[src/rtl/aes_key_schedule_ctrl.sv]
`timescale 1ns/1ps
// aes_key_schedule_ctrl: sequential AES-128 key expansion, one word per
// handshake, sharing an external SubWord unit. Optional: AES_KS_LASTKEY_EN.
module aes_key_schedule_ctrl (
   input  logic         i_clk,
   input  logic         i_rst_n,
   input  logic         i_start,
   input  logic [127:0] i_key,
   output logic         o_busy,
   output logic         o_done,
   output logic         o_sub_req,
   output logic [31:0]  o_sub_word,
   input  logic         i_sub_ack,
   input  logic [31:0]  i_sub_word,
   output logic         o_w_valid,
   output logic [5:0]   o_w_idx,
   output logic [31:0]  o_w,
`ifdef AES_KS_LASTKEY_EN
   output logic [127:0] o_last_key,
`endif
   input  logic         i_w_ready
);

   typedef enum logic [2:0] {
      S_IDLE,
      S_INIT,
      S_SUB,
      S_GEN,
      S_DONE
   } state_t;

   state_t      r_state;
   logic [31:0] r_win [0:3];
   logic [7:0]  r_rcon;
   logic        r_busy;
   logic        r_done;
   logic        r_sub_req;
   logic [31:0] r_sub_word;
   logic        r_w_valid;
   logic [5:0]  r_w_idx;
   logic [31:0] r_w;

   logic        w_hs;
   logic        w_ack;
   logic [31:0] w_xor_a;
   logic [31:0] w_xor_b;
   logic [31:0] w_next;
   logic [31:0] w_rot;
   logic [31:0] w_init_nxt;
   logic [7:0]  w_rcon_nxt;
   logic [1:0]  w_init_sel;

   assign w_hs  = r_w_valid & i_w_ready;
   assign w_ack = r_sub_req & i_sub_ack;
   assign w_rot = {r_w[23:0], r_w[31:24]};
   assign w_init_sel = r_w_idx[1:0] + 2'd1;
   assign w_init_nxt = r_win[w_init_sel];
   assign w_rcon_nxt = {r_rcon[6:0], 1'b0} ^ (r_rcon[7] ? 8'h1b : 8'h00);

   // Operand select for the single shared word XOR: w[i-4] ^ t
   always_comb begin
      w_xor_a = r_win[1];
      w_xor_b = r_w;
      if (r_state == S_SUB) begin
         w_xor_a = r_win[0];
         w_xor_b = i_sub_word ^ {r_rcon, 24'h0};
      end
      w_next = w_xor_a ^ w_xor_b;
   end

   // Expansion FSM with registered outputs and sliding window
   always_ff @(posedge i_clk or negedge i_rst_n) begin
      if (!i_rst_n) begin
         r_state    <= S_IDLE;
         r_win[0]   <= '0;
         r_win[1]   <= '0;
         r_win[2]   <= '0;
         r_win[3]   <= '0;
         r_rcon     <= '0;
         r_busy     <= 1'b0;
         r_done     <= 1'b0;
         r_sub_req  <= 1'b0;
         r_sub_word <= '0;
         r_w_valid  <= 1'b0;
         r_w_idx    <= '0;
         r_w        <= '0;
      end else begin
         unique case (r_state)
            S_IDLE: begin
               r_done <= 1'b0;
               if (i_start) begin
                  r_win[0]  <= i_key[127:96];
                  r_win[1]  <= i_key[95:64];
                  r_win[2]  <= i_key[63:32];
                  r_win[3]  <= i_key[31:0];
                  r_rcon    <= 8'h01;
                  r_w_idx   <= '0;
                  r_w       <= i_key[127:96];
                  r_w_valid <= 1'b1;
                  r_busy    <= 1'b1;
                  r_state   <= S_INIT;
               end
            end
            S_INIT: begin
               if (w_hs) begin
                  r_w_idx <= r_w_idx + 6'd1;
                  if (r_w_idx == 6'd3) begin
                     r_w_valid  <= 1'b0;
                     r_sub_req  <= 1'b1;
                     r_sub_word <= w_rot;
                     r_state    <= S_SUB;
                  end else begin
                     r_w <= w_init_nxt;
                  end
               end
            end
            S_SUB: begin
               if (w_ack) begin
                  r_sub_req <= 1'b0;
                  r_w       <= w_next;
                  r_w_valid <= 1'b1;
                  r_rcon    <= w_rcon_nxt;
                  r_state   <= S_GEN;
               end
            end
            S_GEN: begin
               if (w_hs) begin
                  r_win[0] <= r_win[1];
                  r_win[1] <= r_win[2];
                  r_win[2] <= r_win[3];
                  r_win[3] <= r_w;
                  if (r_w_idx == 6'd43) begin
                     r_w_valid <= 1'b0;
                     r_busy    <= 1'b0;
                     r_done    <= 1'b1;
                     r_state   <= S_DONE;
                  end else if (r_w_idx[1:0] == 2'd3) begin
                     r_w_valid  <= 1'b0;
                     r_sub_req  <= 1'b1;
                     r_sub_word <= w_rot;
                     r_w_idx    <= r_w_idx + 6'd1;
                     r_state    <= S_SUB;
                  end else begin
                     r_w     <= w_next;
                     r_w_idx <= r_w_idx + 6'd1;
                  end
               end
            end
            S_DONE: begin
               r_done  <= 1'b0;
               r_state <= S_IDLE;
            end
            default: begin
               r_state <= S_IDLE;
            end
         endcase
      end
   end

`ifdef AES_KS_LASTKEY_EN
   logic [127:0] r_last_key;

   // Capture w40..w43 as they hand off, for decryption start key
   always_ff @(posedge i_clk or negedge i_rst_n) begin
      if (!i_rst_n) begin
         r_last_key <= '0;
      end else if (r_state == S_GEN && w_hs && r_w_idx >= 6'd40) begin
         unique case (r_w_idx[1:0])
            2'd0: r_last_key[127:96] <= r_w;
            2'd1: r_last_key[95:64]  <= r_w;
            2'd2: r_last_key[63:32]  <= r_w;
            2'd3: r_last_key[31:0]   <= r_w;
            default: r_last_key <= r_last_key;
         endcase
      end
   end

   assign o_last_key = r_last_key;
`endif

   assign o_busy     = r_busy;
   assign o_done     = r_done;
   assign o_sub_req  = r_sub_req;
   assign o_sub_word = r_sub_word;
   assign o_w_valid  = r_w_valid;
   assign o_w_idx    = r_w_idx;
   assign o_w        = r_w;

endmodule

[config.mk]
export PLATFORM = ihp-sg13g2
export DESIGN_NAME = aes_key_schedule_ctrl
export DESIGN_NICKNAME = d
export VERILOG_FILES = /design/src/rtl/aes_key_schedule_ctrl.sv
export SDC_FILE = /design/constraint.sdc
export NUM_CORES = 1
export LEC_CHECK = 0
export ABC_CLOCK_PERIOD_IN_PS = 1500
export BUFFER_PORTS_ARGS = -buffer_cell sg13g2_buf_2
export CAP_MARGIN = 5
export CORE_MARGIN = 20
export CORE_UTILIZATION = 25
export CTS_CLUSTER_SIZE = 6
export DETAILED_ROUTE_END_ITERATION = 8
export PLACE_DENSITY = 0.44
export SETUP_SLACK_MARGIN = 0.3
export SLEW_MARGIN = 20
export SYNTH_ARGS = -nofsm -noshare
export SYNTH_HDL_FRONTEND = slang
export SYNTH_SLANG_ARGS = --single-unit
[constraint.sdc]
create_clock -name i_clk -period 1.5 [get_ports i_clk]
set_input_delay 0.3 -clock i_clk [delete_from_list [all_inputs] [get_ports i_clk]]
set_output_delay 0.3 -clock i_clk [all_outputs]
set_load 0.02 [all_outputs]
==> out/metrics.csv, run 1 <==
stage,metric,value,unit
outcome,outcome,finished clean,
timing,final-hold-violation-count,0,
grt,track_usage,6.76,%
floorplan,die-area,0.114,mm2
critical_path,crit_path_cell_trace,"buf_2, nand4_1, o21ai_1, nand2b_1, buf_8, buf_16, buf_16, buf_4, mux2_1",
floorplan,die_width,338,um
drt,route.vias.total,9445,
cells_and_area,regArea,0.0104,mm2
drt,postRouteAntennaNets,0,
logic_synthesis,netlist_area,0.0222,mm2
grt,grt_antenna_before_repair,0,
cts,cts_inserted_buffers,45,
critical_path,critical_path.endpoint_type,flop,
cells_and_area,final.fill_count,5587,
drt,wl_per_cell,40.1,um
placed_design,placedCellCount,1384,
drt,route.detailed.vias_per_inst,6.35,
placed_design,number_of_buffers_inserted_by_port_buffering,238,
logic_synthesis,yosys_warnings,1,
cts,tritoncts,done,
timing,final-setup-viol-count,0,
floorplan,die-height,338,um
critical_path,r2r_start,r_state[1],
critical_path,path_common_cell,buf_16,
placed_design,dp_hpwl,46600,um
timing,max_slew_margin,90.5,%
floorplan,number_of_tap_instances,0,
cts,insertion_delay,270,ps
cts,clockRootBuffer,buf_16,
floorplan,io_pins,239,
critical_path,cp_max_fo,8,
grt,grt-ovfl-total,0,
worst_hold_path,hold_start,i_key[25],
cells_and_area,final-instance-count-excl-fill,1488,
critical_path,worst-path-stages,9,
power_and_ir_drop,leakage,3890,nW
cells_and_area,most-common-layout-cells,"372 x mux2_1, 285 x buf_2, 207 x dfrbpq_1, 97 x buf_1, 80 x buf_16",
timing,timing_max_transition_violations_final,0,
placed_design,finalWeightedCongestion,0.524,
cells_and_area,n_antenna_cell,0,
drt,detailedRoute.firstPassIterationCount,4,
timing,worst_slew_pin_slew,238,ps
critical_path,regToRegSetupSlack,240,ps
cts,cts_htree_levels,3,
worst_hold_path,min_delay_worst_endpoint,r_win[25],
critical_path,crit_path_start_kind,flop,
critical_path,path_buf_inv,5,
floorplan,initial_utilization,25.3,%
grt,grt_first_pass_wirelength,85800,um
logic_synthesis,yosysUniqueCellTypes,35,
critical_path,cpLargestDelayFamily,buffers and inverters,
timing,fanout_violations,0,
cells_and_area,area_delta_synth_final,33.5,%
critical_path,largest_stage_delay_on_the_critical_path,210,ps
drt,drt_first_iter_violations,292,
cells_and_area,total_area_of_multi_input_combinational_cells,0.0107,mm2
worst_hold_path,hold-path-cell-count,3,
floorplan,core,0.0877,mm2
logic_synthesis,synth_flop_cell,dfrbpq_1,
critical_path,worst_path_slowest_cell,dfrbpq_2,
critical_path,cp_data_required_time,1650,ps
cts,clock_slew_at_the_register_clock_pins_of_the_worst_setup_and_hold_paths,20,ps
grt,grt_max_degree,9,
critical_path,timing.reg2reg.worst_path_depth,9,
power_and_ir_drop,cellPowerDensity,1150,mW/mm2
timing,grt_setup_unrepaired,yes,
logic_synthesis,postSynthNetCount,1211,
cells_and_area,finalNetCount,1647,
run,timing.max_cap.violations,0,
worst_hold_path,hold_path_class,input port to flop,
timing,min_period,1260,ps
timing,min_period_over_period,84.0,%
logic_synthesis,synthesis.instances,1046,
cts,clock-sinks,213,
critical_path,worst_ep_arrival_time,1410,ps
timing,setup-tns-final,0,ps
cells_and_area,mostFrequentLayoutCell,mux2_1,
grt,grt_pass1_vias,10600,
drt,detailed_route_wl,59700,um
floorplan,fp-row-count,78,
timing,fin_skew,6.72,ps
timing,max_frequency,794,MHz
logic_synthesis,avgSynthCellArea,21.2,um2
critical_path,path_class,flop to flop,
power_and_ir_drop,ir_drop,13.0,mV
logic_synthesis,synth.yosys.seq_area_share,47.0,%
cts,ctsHoldBuffers,0,
cts,ctsLongestPathBuffers,3,
logic_synthesis,ff_latch_count_synth,213,
drt,drt_drc_violations_left,0,
cells_and_area,fraction_of_layout_instances_using_a_drive_strength_above_1,31.3,%
critical_path,r2r_end,r_win[9],
worst register-to-register path: stages, from the launching register on:
cell and delay [ps]:
dfrbpq_2 210, buf_2 110, nand4_1 120, o21ai_1 70, nand2b_1 90, buf_8 100, buf_16 90, buf_16 90
buf_4 110, mux2_1 150
registers in the layout, indices dropped and copies added (netlist names):
register	cells
o_w_idx	6
o_w_valid	1
o_w	32
o_sub_req	1
o_busy	1
o_sub_word	32
o_done	1
r_rcon	8
r_win	128
r_state	3
report_power, final:
group / total (mW) / switching [mW] / internal [mW]
clock network: 6.97 / 2.15 / 4.81
registers: 13.1 / 1.69 / 11.4
logic: 14.2 / 5.38 / 8.77
total: 34.2 / 9.22 / 25.0
worst max-delay path by stage:
stage               start         end
6_report       r_state[1]    r_win[9]
3_3_place_gp    i_w_ready    r_win[9]
2_1_floorplan  o_w_idx[5]     o_w[20]
3_5_place_dp   r_state[1]   r_win[46]
5_1_grt        r_state[1]  r_win[111]
4_1_cts        r_state[2]      o_w[8]
metrics by stage:
step / cell area, um2 / setup slack, ps / utilization (%) / hold WS (ps) / power [mW]
2_1_floorplan: 22200 / 244 / - / 272 / 21.3
3_3_place_gp: 25500 / 63.2 / 29.0 / 295 / 25.1
3_5_place_dp: 25500 / 72.3 / 29.0 / 296 / 25.2
4_1_cts: 28900 / 225 / 32.9 / 185 / 33.5
5_1_grt: 29600 / 175 / 33.8 / 190 / 35.9
6_report: 29600 / 240 / 33.8 / 238 / 34.2
metal layers:
metal   vias to the layer above  global-route usage, %  wire length [um]
Metal1                     4857                      -                 -
Metal2                     4461                   15.0             29300
Metal3                      125                   12.2             29700
Metal4                        2                 0.0671               660
Metal5                        -                      0                 3
what timing repair did:
action | 4_1_cts | 5_1_grt
setup buffers | 29 | 22
resized for setup | 108 | 66
pin swaps | 9 | 16
endpoints found under the setup margin | 204 | 202
cloned | 0 | 0
logic make-up after synthesis:
kind of cell	after synthesis	share of synthesized area, %
compound gates	134	6.41
xor+xnor	71	4.64
buf+inv	106	5.18
flops	213	47.0
mux	373	30.6
simple gates	149	6.15
final cells by class:
cell class | count | area share [%]
flip-flops and latches | 213 | 35.2
inverters | 16 | 0.300
multi-input cells | 727 | 36.0
repair buffers | 479 | 20.8
clock buffers | 53 | 7.65
Yosys cell counts, types with 4 or more instances:
cell	count	area share, %
nand3_1	30	1.2
a22oi_1	78	3.8
buf_2	36	1.5
inv_1	16	0.39
buf_4	18	1.2
and3_1	7	0.40
buf_1	27	0.88
nand2_1	16	0.52
nor2b_1	5	0.20
o21ai_1	25	1.0
or2_1	27	1.1
mux2_1	372	30
a21o_1	10	0.57
xnor2_1	21	1.4
nand2b_1	4	0.16
a21oi_1	15	0.61
nand4_1	7	0.34
dfrbpq_1	213	47
nor4_1	5	0.25
a221oi_1	5	0.33
nor3_1	8	0.33
buf_8	6	0.64
nor2_1	28	0.92
xor2_1	50	3.3
Power figures use the tool's default switching activity.
==> run 2, diff against run 1 <==
--- a/config.mk
+++ b/config.mk
@@ -5,7 +5,8 @@
 export SDC_FILE = /design/constraint.sdc
 export NUM_CORES = 1
 export LEC_CHECK = 0
-export ABC_CLOCK_PERIOD_IN_PS = 1500
+export ABC_AREA = 1
+export ABC_CLOCK_PERIOD_IN_PS = 1250
 export BUFFER_PORTS_ARGS = -buffer_cell sg13g2_buf_2
 export CAP_MARGIN = 5
 export CORE_MARGIN = 20
==> constraint.sdc (replaced) <==
create_clock -name i_clk -period 1.25 [get_ports i_clk]
set_input_delay 0.25 -clock i_clk [delete_from_list [all_inputs] [get_ports i_clk]]
set_output_delay 0.25 -clock i_clk [all_outputs]
set_load 0.02 [all_outputs]
==> out/metrics.csv, run 2 <==
stage,metric,value,unit,change
placed_design,finalWeightedCongestion,0.530,,+1.1%
logic_synthesis,netlist_area,0.0228,mm2,+2.6%
critical_path,cp_max_fo,8,,unchanged
floorplan,fp-row-count,79,,+1.3%
logic_synthesis,yosysTopAreaCell,dfrbpq_1,,
critical_path,path_buf_inv,5,,unchanged
timing,grt_setup_unrepaired,yes,,
cts,ctsHoldBuffers,0,,unchanged
critical_path,crit_path_start_kind,flop,,
cells_and_area,finalNetCount,2302,,+40%
timing,timing_max_transition_violations_final,0,,unchanged
critical_path,crit_path_cell_trace,"inv_4, nor2_2, nand2_2, buf_8, buf_16, buf_16, buf_16, o21ai_1, nand2_1, o21ai_1",,
critical_path,worst_path_slowest_cell,dfrbpq_2,,
power_and_ir_drop,p_total,18.4,mW,-46%
cells_and_area,area_delta_synth_final,47.2,%,
cts,cts_htree_levels,3,,unchanged
drt,postRouteAntennaNets,0,,unchanged
cells_and_area,most-common-layout-cells,"372 x nand2_1, 313 x o21ai_1, 288 x buf_2, 208 x dfrbpq_1, 134 x buf_16",,
timing,min_period,1250,ps,-10.3 ps
timing,setup-tns-final,0,ps,unchanged
cts,insertion_delay,270,ps,about the same
cells_and_area,design_area,0.0335,mm2,+13%
timing,worst_slack,0.507,ps,-240 ps
timing,min_period_over_period,100,%,+16 points
cts,clockRootBuffer,buf_16,,
logic_synthesis,yosys_warnings,1,,unchanged
cells_and_area,fraction_of_layout_instances_using_a_drive_strength_above_1,31.7,%,+0.48 points
floorplan,core,0.0900,mm2,+2.6%
power_and_ir_drop,cellPowerDensity,551,mW/mm2,-52%
drt,drt_drc_violations_left,0,,unchanged
placed_design,dp_hpwl,55500,um,+19%
worst_hold_path,hold_path_class,input port to flop,,
placed_design,dpl-instance-area,0.0270,mm2,+6.1%
logic_synthesis,synth.yosys.seq_area_share,45.8,%,-1.2 points
timing,worst_slew_pin_slew,258,ps,+19.2 ps
placed_design,number_of_buffers_inserted_by_port_buffering,238,,unchanged
cells_and_area,max_flop_register,r_win,,
placed_design,detailedPlace.worstSlack,-423,ps,-496 ps
power_and_ir_drop,leakage,3840,nW,-1.3%
grt,track_usage,7.82,%,+1.1 points
timing,final-setup-viol-count,0,,unchanged
cts,tritoncts,done,,
logic_synthesis,postSynthNetCount,1786,,+47%
floorplan,die-height,342,um,+1.1%
drt,drt_first_iter_violations,529,,+81%
drt,detailed_route_wl,71300,um,+19%
critical_path,cp_data_required_time,1390,ps,-260 ps
cts,ctsLongestPathBuffers,3,,unchanged
critical_path,critical_path.endpoint_type,flop,,
critical_path,largest_stage_delay_on_the_critical_path,230,ps,+20 ps
logic_synthesis,post-synth-top-count-cell,nand2_1,,
logic_synthesis,ff_latch_count_synth,213,,unchanged
grt,grt_first_pass_wirelength,103000,um,+20%
logic_synthesis,avgSynthCellArea,14.0,um2,-34%
floorplan,die_width,342,um,+1.1%
timing,final-hold-violation-count,0,,unchanged
logic_synthesis,synth_flop_cell,dfrbpq_1,,
drt,detailedRoute.firstPassIterationCount,4,,unchanged
drt,route.vias.total,12400,,+32%
cells_and_area,largest_reg_flops,128,,unchanged
logic_synthesis,yosysTopAreaCellShare,45.8,%,-1.2 points
critical_path,cpLargestDelayFamily,buffers and inverters,,
logic_synthesis,synthesis.instances,1621,,+55%
power_and_ir_drop,ir_drop,15.2,mV,+17%
run,timing.max_cap.violations,0,,unchanged
cts,clock_slew_at_the_register_clock_pins_of_the_worst_setup_and_hold_paths,30,ps,about the same
grt,grt-ovfl-total,0,,unchanged
grt,grt_pass1_vias,13100,,+23%
cells_and_area,mostFrequentLayoutCell,nand2_1,,
cts,clock-sinks,213,,unchanged
timing,max_slew_margin,89.7,%,-0.76 points
timing,fin_skew,7.20,ps,+0.478 ps
grt,grt_max_degree,9,,unchanged
logic_synthesis,synth_top_cells_by_count,"476 x nand2_1, 313 x o21ai_1, 213 x dfrbpq_1",,
logic_synthesis,synth_top_cells_by_area,"dfrbpq_1 46%, nand2_1 15%, o21ai_1 12%",,
drt,wl_per_cell,33.3,um,-17%
timing,max_frequency,800,MHz,+0.83%
drt,route.detailed.vias_per_inst,5.80,,-8.6%
floorplan,initial_utilization,25.3,%,about the same
cells_and_area,n_antenna_cell,0,,unchanged
timing,holdWs,221,ps,-17.4 ps
grt,grt_antenna_before_repair,0,,unchanged
critical_path,path_common_cell,buf_16,,
critical_path,worst_ep_arrival_time,1390,ps,-20 ps
floorplan,io_pins,239,,unchanged
logic_synthesis,yosysUniqueCellTypes,28,,-20%
floorplan,number_of_tap_instances,0,,unchanged
timing,fanout_violations,0,,unchanged
cts,cts_inserted_buffers,45,,unchanged
floorplan,die-area,0.117,mm2,+2.3%
critical_path,path_class,flop to flop,,
outcome,outcome,finished clean,,
## run 2: stage by stage
step	util, %	std cells
detailed placement	30.0	2025
CTS	35.8	2123
global route	37.2	2143
finish	37.2	2143
global placement	30.0	2018
floorplan	-	1621
## run 2: cell families after synthesis
| family | synth area share [%] |
|---|---|
| compound gates | 18.7 |
| xor+xnor | 4.21 |
| buf+inv | 10.1 |
| flops | 45.8 |
| simple gates | 21.2 |
## run 2: timing repair
action                                  in CTS  in global routing
setup buffers                               45                 21
pin swaps                                   86                 69
resized for setup                          297                112
endpoints found under the setup margin     253                260
## run 2: worst paths after layout
path                                    start            end  slack (ps)  depth (start not counted)
worst max-delay path               r_state[1]      r_win[13]         0.5                         10
worst min-delay path                i_key[75]      r_win[75]         220                          3
worst max register to register     r_state[1]      r_win[13]         0.5                         10
worst min register to register  o_sub_word[9]  o_sub_word[9]         290                          2
max in group asynchronous             i_rst_n       r_win[4]         360                          5
min in group asynchronous             i_rst_n     r_win[110]         300                          1
## run 2: worst register-to-register path: cells and delay by family (launching register included)
kind	cells	stage delay, ps
buf+inv	5	430
compound gates	2	180
flops	1	230
simple gates	3	270
## run 2: final cells by class
cell class,count,area [um2]
fill,5765,56500
multi-input combinational,1156,10500
sequential,213,10400
timing repair buffer,579,9430
clock buffer,53,2270
inverter,142,827
## run 2: metal layers
layer / wire length [um] / vias to the layer above / GRT usage, %
Metal1: - / 6516 / -
Metal2: 36500 / 5761 / 18.0
Metal3: 33600 / 156 / 13.5
Metal4: 1180 / 0 / 0.163
Metal5: 0 / - / 0
## run 2: report_power, final
group,internal (mW),switching (mW)
registers,9.19,0.0947
logic,0.385,0.399
clock network,5.78,2.60
==> run 3, diff against run 2 <==
--- a/config.mk
+++ b/config.mk
@@ -14,6 +14,7 @@
 export CTS_CLUSTER_SIZE = 6
 export DETAILED_ROUTE_END_ITERATION = 8
 export PLACE_DENSITY = 0.44
+export RECOVER_POWER = 25
 export SETUP_SLACK_MARGIN = 0.3
 export SLEW_MARGIN = 20
 export SYNTH_ARGS = -nofsm -noshare
==> out/metrics.csv, run 3 (same netlist as run 2, synthesis figures left out) <==
stage,metric,value,unit,change
floorplan,die_width,342,um,unchanged
floorplan,initial_utilization,25.3,%,unchanged
placed_design,number_of_buffers_inserted_by_port_buffering,238,,unchanged
cts,clock-sinks,213,,unchanged
timing,final-setup-viol-count,4,,+4
timing,worst_slew_pin_slew,310,ps,+52.8 ps
placed_design,placedCellCount,2025,,unchanged
timing,fin_skew,6.99,ps,-0.213 ps
power_and_ir_drop,cellPowerDensity,552,mW/mm2,+0.29%
cells_and_area,design_area,0.0334,mm2,-0.42%
cts,insertion_delay,270,ps,about the same
timing,final-hold-violation-count,0,,unchanged
critical_path,cp_max_fo,8,,unchanged
floorplan,die-height,342,um,unchanged
drt,drt_drc_violations_left,0,,unchanged
grt,grt_antenna_before_repair,0,,unchanged
cts,tritoncts,done,,
outcome,failed_checks,setup timing,,
timing,worst_slack,-10.5,ps,-11.0 ps
cells_and_area,final_core_util,37.1,%,-0.16 points
drt,drt_first_iter_violations,544,,+2.8%
critical_path,critical_path.endpoint_type,flop,,
critical_path,worst_ep_arrival_time,1400,ps,about the same
cts,clockRootBuffer,buf_16,,
grt,track_usage,7.82,%,unchanged
drt,wl_per_cell,33.3,um,about the same
cells_and_area,max_flop_register,r_win,,
placed_design,dp_hpwl,55500,um,unchanged
cells_and_area,mostFrequentLayoutCell,nand2_1,,
grt,grt_max_degree,9,,unchanged
cts,clock_slew_at_the_register_clock_pins_of_the_worst_setup_and_hold_paths,30,ps,about the same
cells_and_area,area_delta_synth_final,46.6,%,
timing,min_period_over_period,101,%,+0.88 points
drt,route.vias.total,12500,,+0.29%
drt,route.detailed.vias_per_inst,5.82,,+0.29%
grt,grt-ovfl-total,0,,unchanged
worst_hold_path,hold_path_class,input port to flop,,
cells_and_area,fraction_of_layout_instances_using_a_drive_strength_above_1,31.2,%,-0.51 points
critical_path,worst_path_slowest_cell,dfrbpq_2,,
cells_and_area,largest_reg_flops,128,,unchanged
timing,grt_setup_unrepaired,yes,,
timing,max_frequency,793,MHz,-0.88%
cts,cts_inserted_buffers,45,,unchanged
power_and_ir_drop,leakage,3840,nW,about the same
drt,postRouteAntennaNets,0,,unchanged
floorplan,io_pins,239,,unchanged
floorplan,fp-row-count,79,,unchanged
power_and_ir_drop,ir_drop,15.2,mV,about the same
drt,detailedRoute.firstPassIterationCount,4,,unchanged
grt,grt_first_pass_wirelength,103000,um,unchanged
cts,ctsLongestPathBuffers,3,,unchanged
cells_and_area,finalNetCount,2302,,unchanged
cells_and_area,most-common-layout-cells,"372 x nand2_1, 313 x o21ai_1, 286 x buf_2, 208 x dfrbpq_1, 134 x buf_16",,
floorplan,die-area,0.117,mm2,unchanged
critical_path,cp_data_required_time,1390,ps,about the same
floorplan,number_of_tap_instances,0,,unchanged
critical_path,regToRegSetupSlack,-10,ps,about the same
run,timing.max_cap.violations,0,,unchanged
timing,max_slew_margin,87.6,%,-2.1 points
timing,timing_max_transition_violations_final,0,,unchanged
critical_path,crit_path_cell_trace,"inv_2, nand2_2, nor2_2, nand2_1, o21ai_1, nand2b_2, buf_2, buf_8, buf_16, nand2_2, o21ai_1",,
timing,fanout_violations,0,,unchanged
grt,grt_pass1_vias,13100,,unchanged
outcome,outcome,"complete, but fails checks",,
timing,holdWs,221,ps,-0.186 ps
critical_path,crit_path_start_kind,flop,,
cts,cts_htree_levels,3,,unchanged
cells_and_area,final-instance-count-excl-fill,2143,,unchanged
critical_path,largest_stage_delay_on_the_critical_path,190,ps,-40 ps
drt,detailed_route_wl,71300,um,about the same
timing,min_period,1260,ps,+11.0 ps
critical_path,path_class,flop to flop,,
placed_design,finalWeightedCongestion,0.530,,unchanged
placed_design,dpl-instance-area,0.0270,mm2,unchanged
floorplan,core,0.0900,mm2,unchanged
cts,ctsHoldBuffers,0,,unchanged
cells_and_area,n_antenna_cell,0,,unchanged
run 3: where the power goes:
group          internal [mW]  switching (mW)
sequential              9.19          0.0950
combinational          0.362           0.395
clock                   5.78            2.60
run 3: layer usage:
layer	part of all wire (%)	GRT usage (%)	wire length [um]	vias to the layer above
Metal1	-	-	-	6514
Metal2	51	18.0	36500	5794
Metal3	47	13.5	33600	161
Metal4	1.7	0.163	1190	0
Metal5	0	0	0	-
run 3: per-stage QoR:
stage / total power [mW] / worst slack (ps) / setup TNS [ps]
after floorplan: 9.64 / 78.2 / 0
after global routing: 18.9 / -105 / -6800
after detailed placement: 10.1 / -423 / -11900
final: 18.4 / -10.5 / -28.8
after global placement: 10.1 / -155 / -4470
after CTS: 18.5 / 16.1 / 0
run 3: path summary, 6_finish.rpt:
kind / start / to / depth (start not counted)
max: r_state[2] / o_sub_word[3] / 11
min: i_key[69] / r_win[69] / 3
max reg2reg: r_state[2] / o_sub_word[3] / 11
min reg2reg: o_sub_word[9] / o_sub_word[9] / 2
max in group asynchronous: i_rst_n / r_win[123] / 5
min in group asynchronous: i_rst_n / r_win[110] / 1
run 3: critical path: cells and delay by family (launching register included):
family,cells,cell delay [ps]
buffers and inverters,4,320
AO/OA/AOI/OAI,2,110
flip-flops,1,190
AND/OR/NAND/NOR,5,510
run 3: timing repair:
| item | 4_1_cts | 5_1_grt |
|---|---|---|
| hold endpoints to repair | 0 | 0 |
| setup endpoints to repair | 253 | 260 |
| gates resized for setup | 297 | 112 |
| pin swaps | 86 | 69 |
| setup buffers | 45 | 21 |
run 3: cell type report:
class                      count  area, um2
clock buffer                  53       2270
fill                        5780      56700
sequential                   213      10400
multi-input combinational   1156      10500
inverter                     142        827
timing repair buffer         579       9290
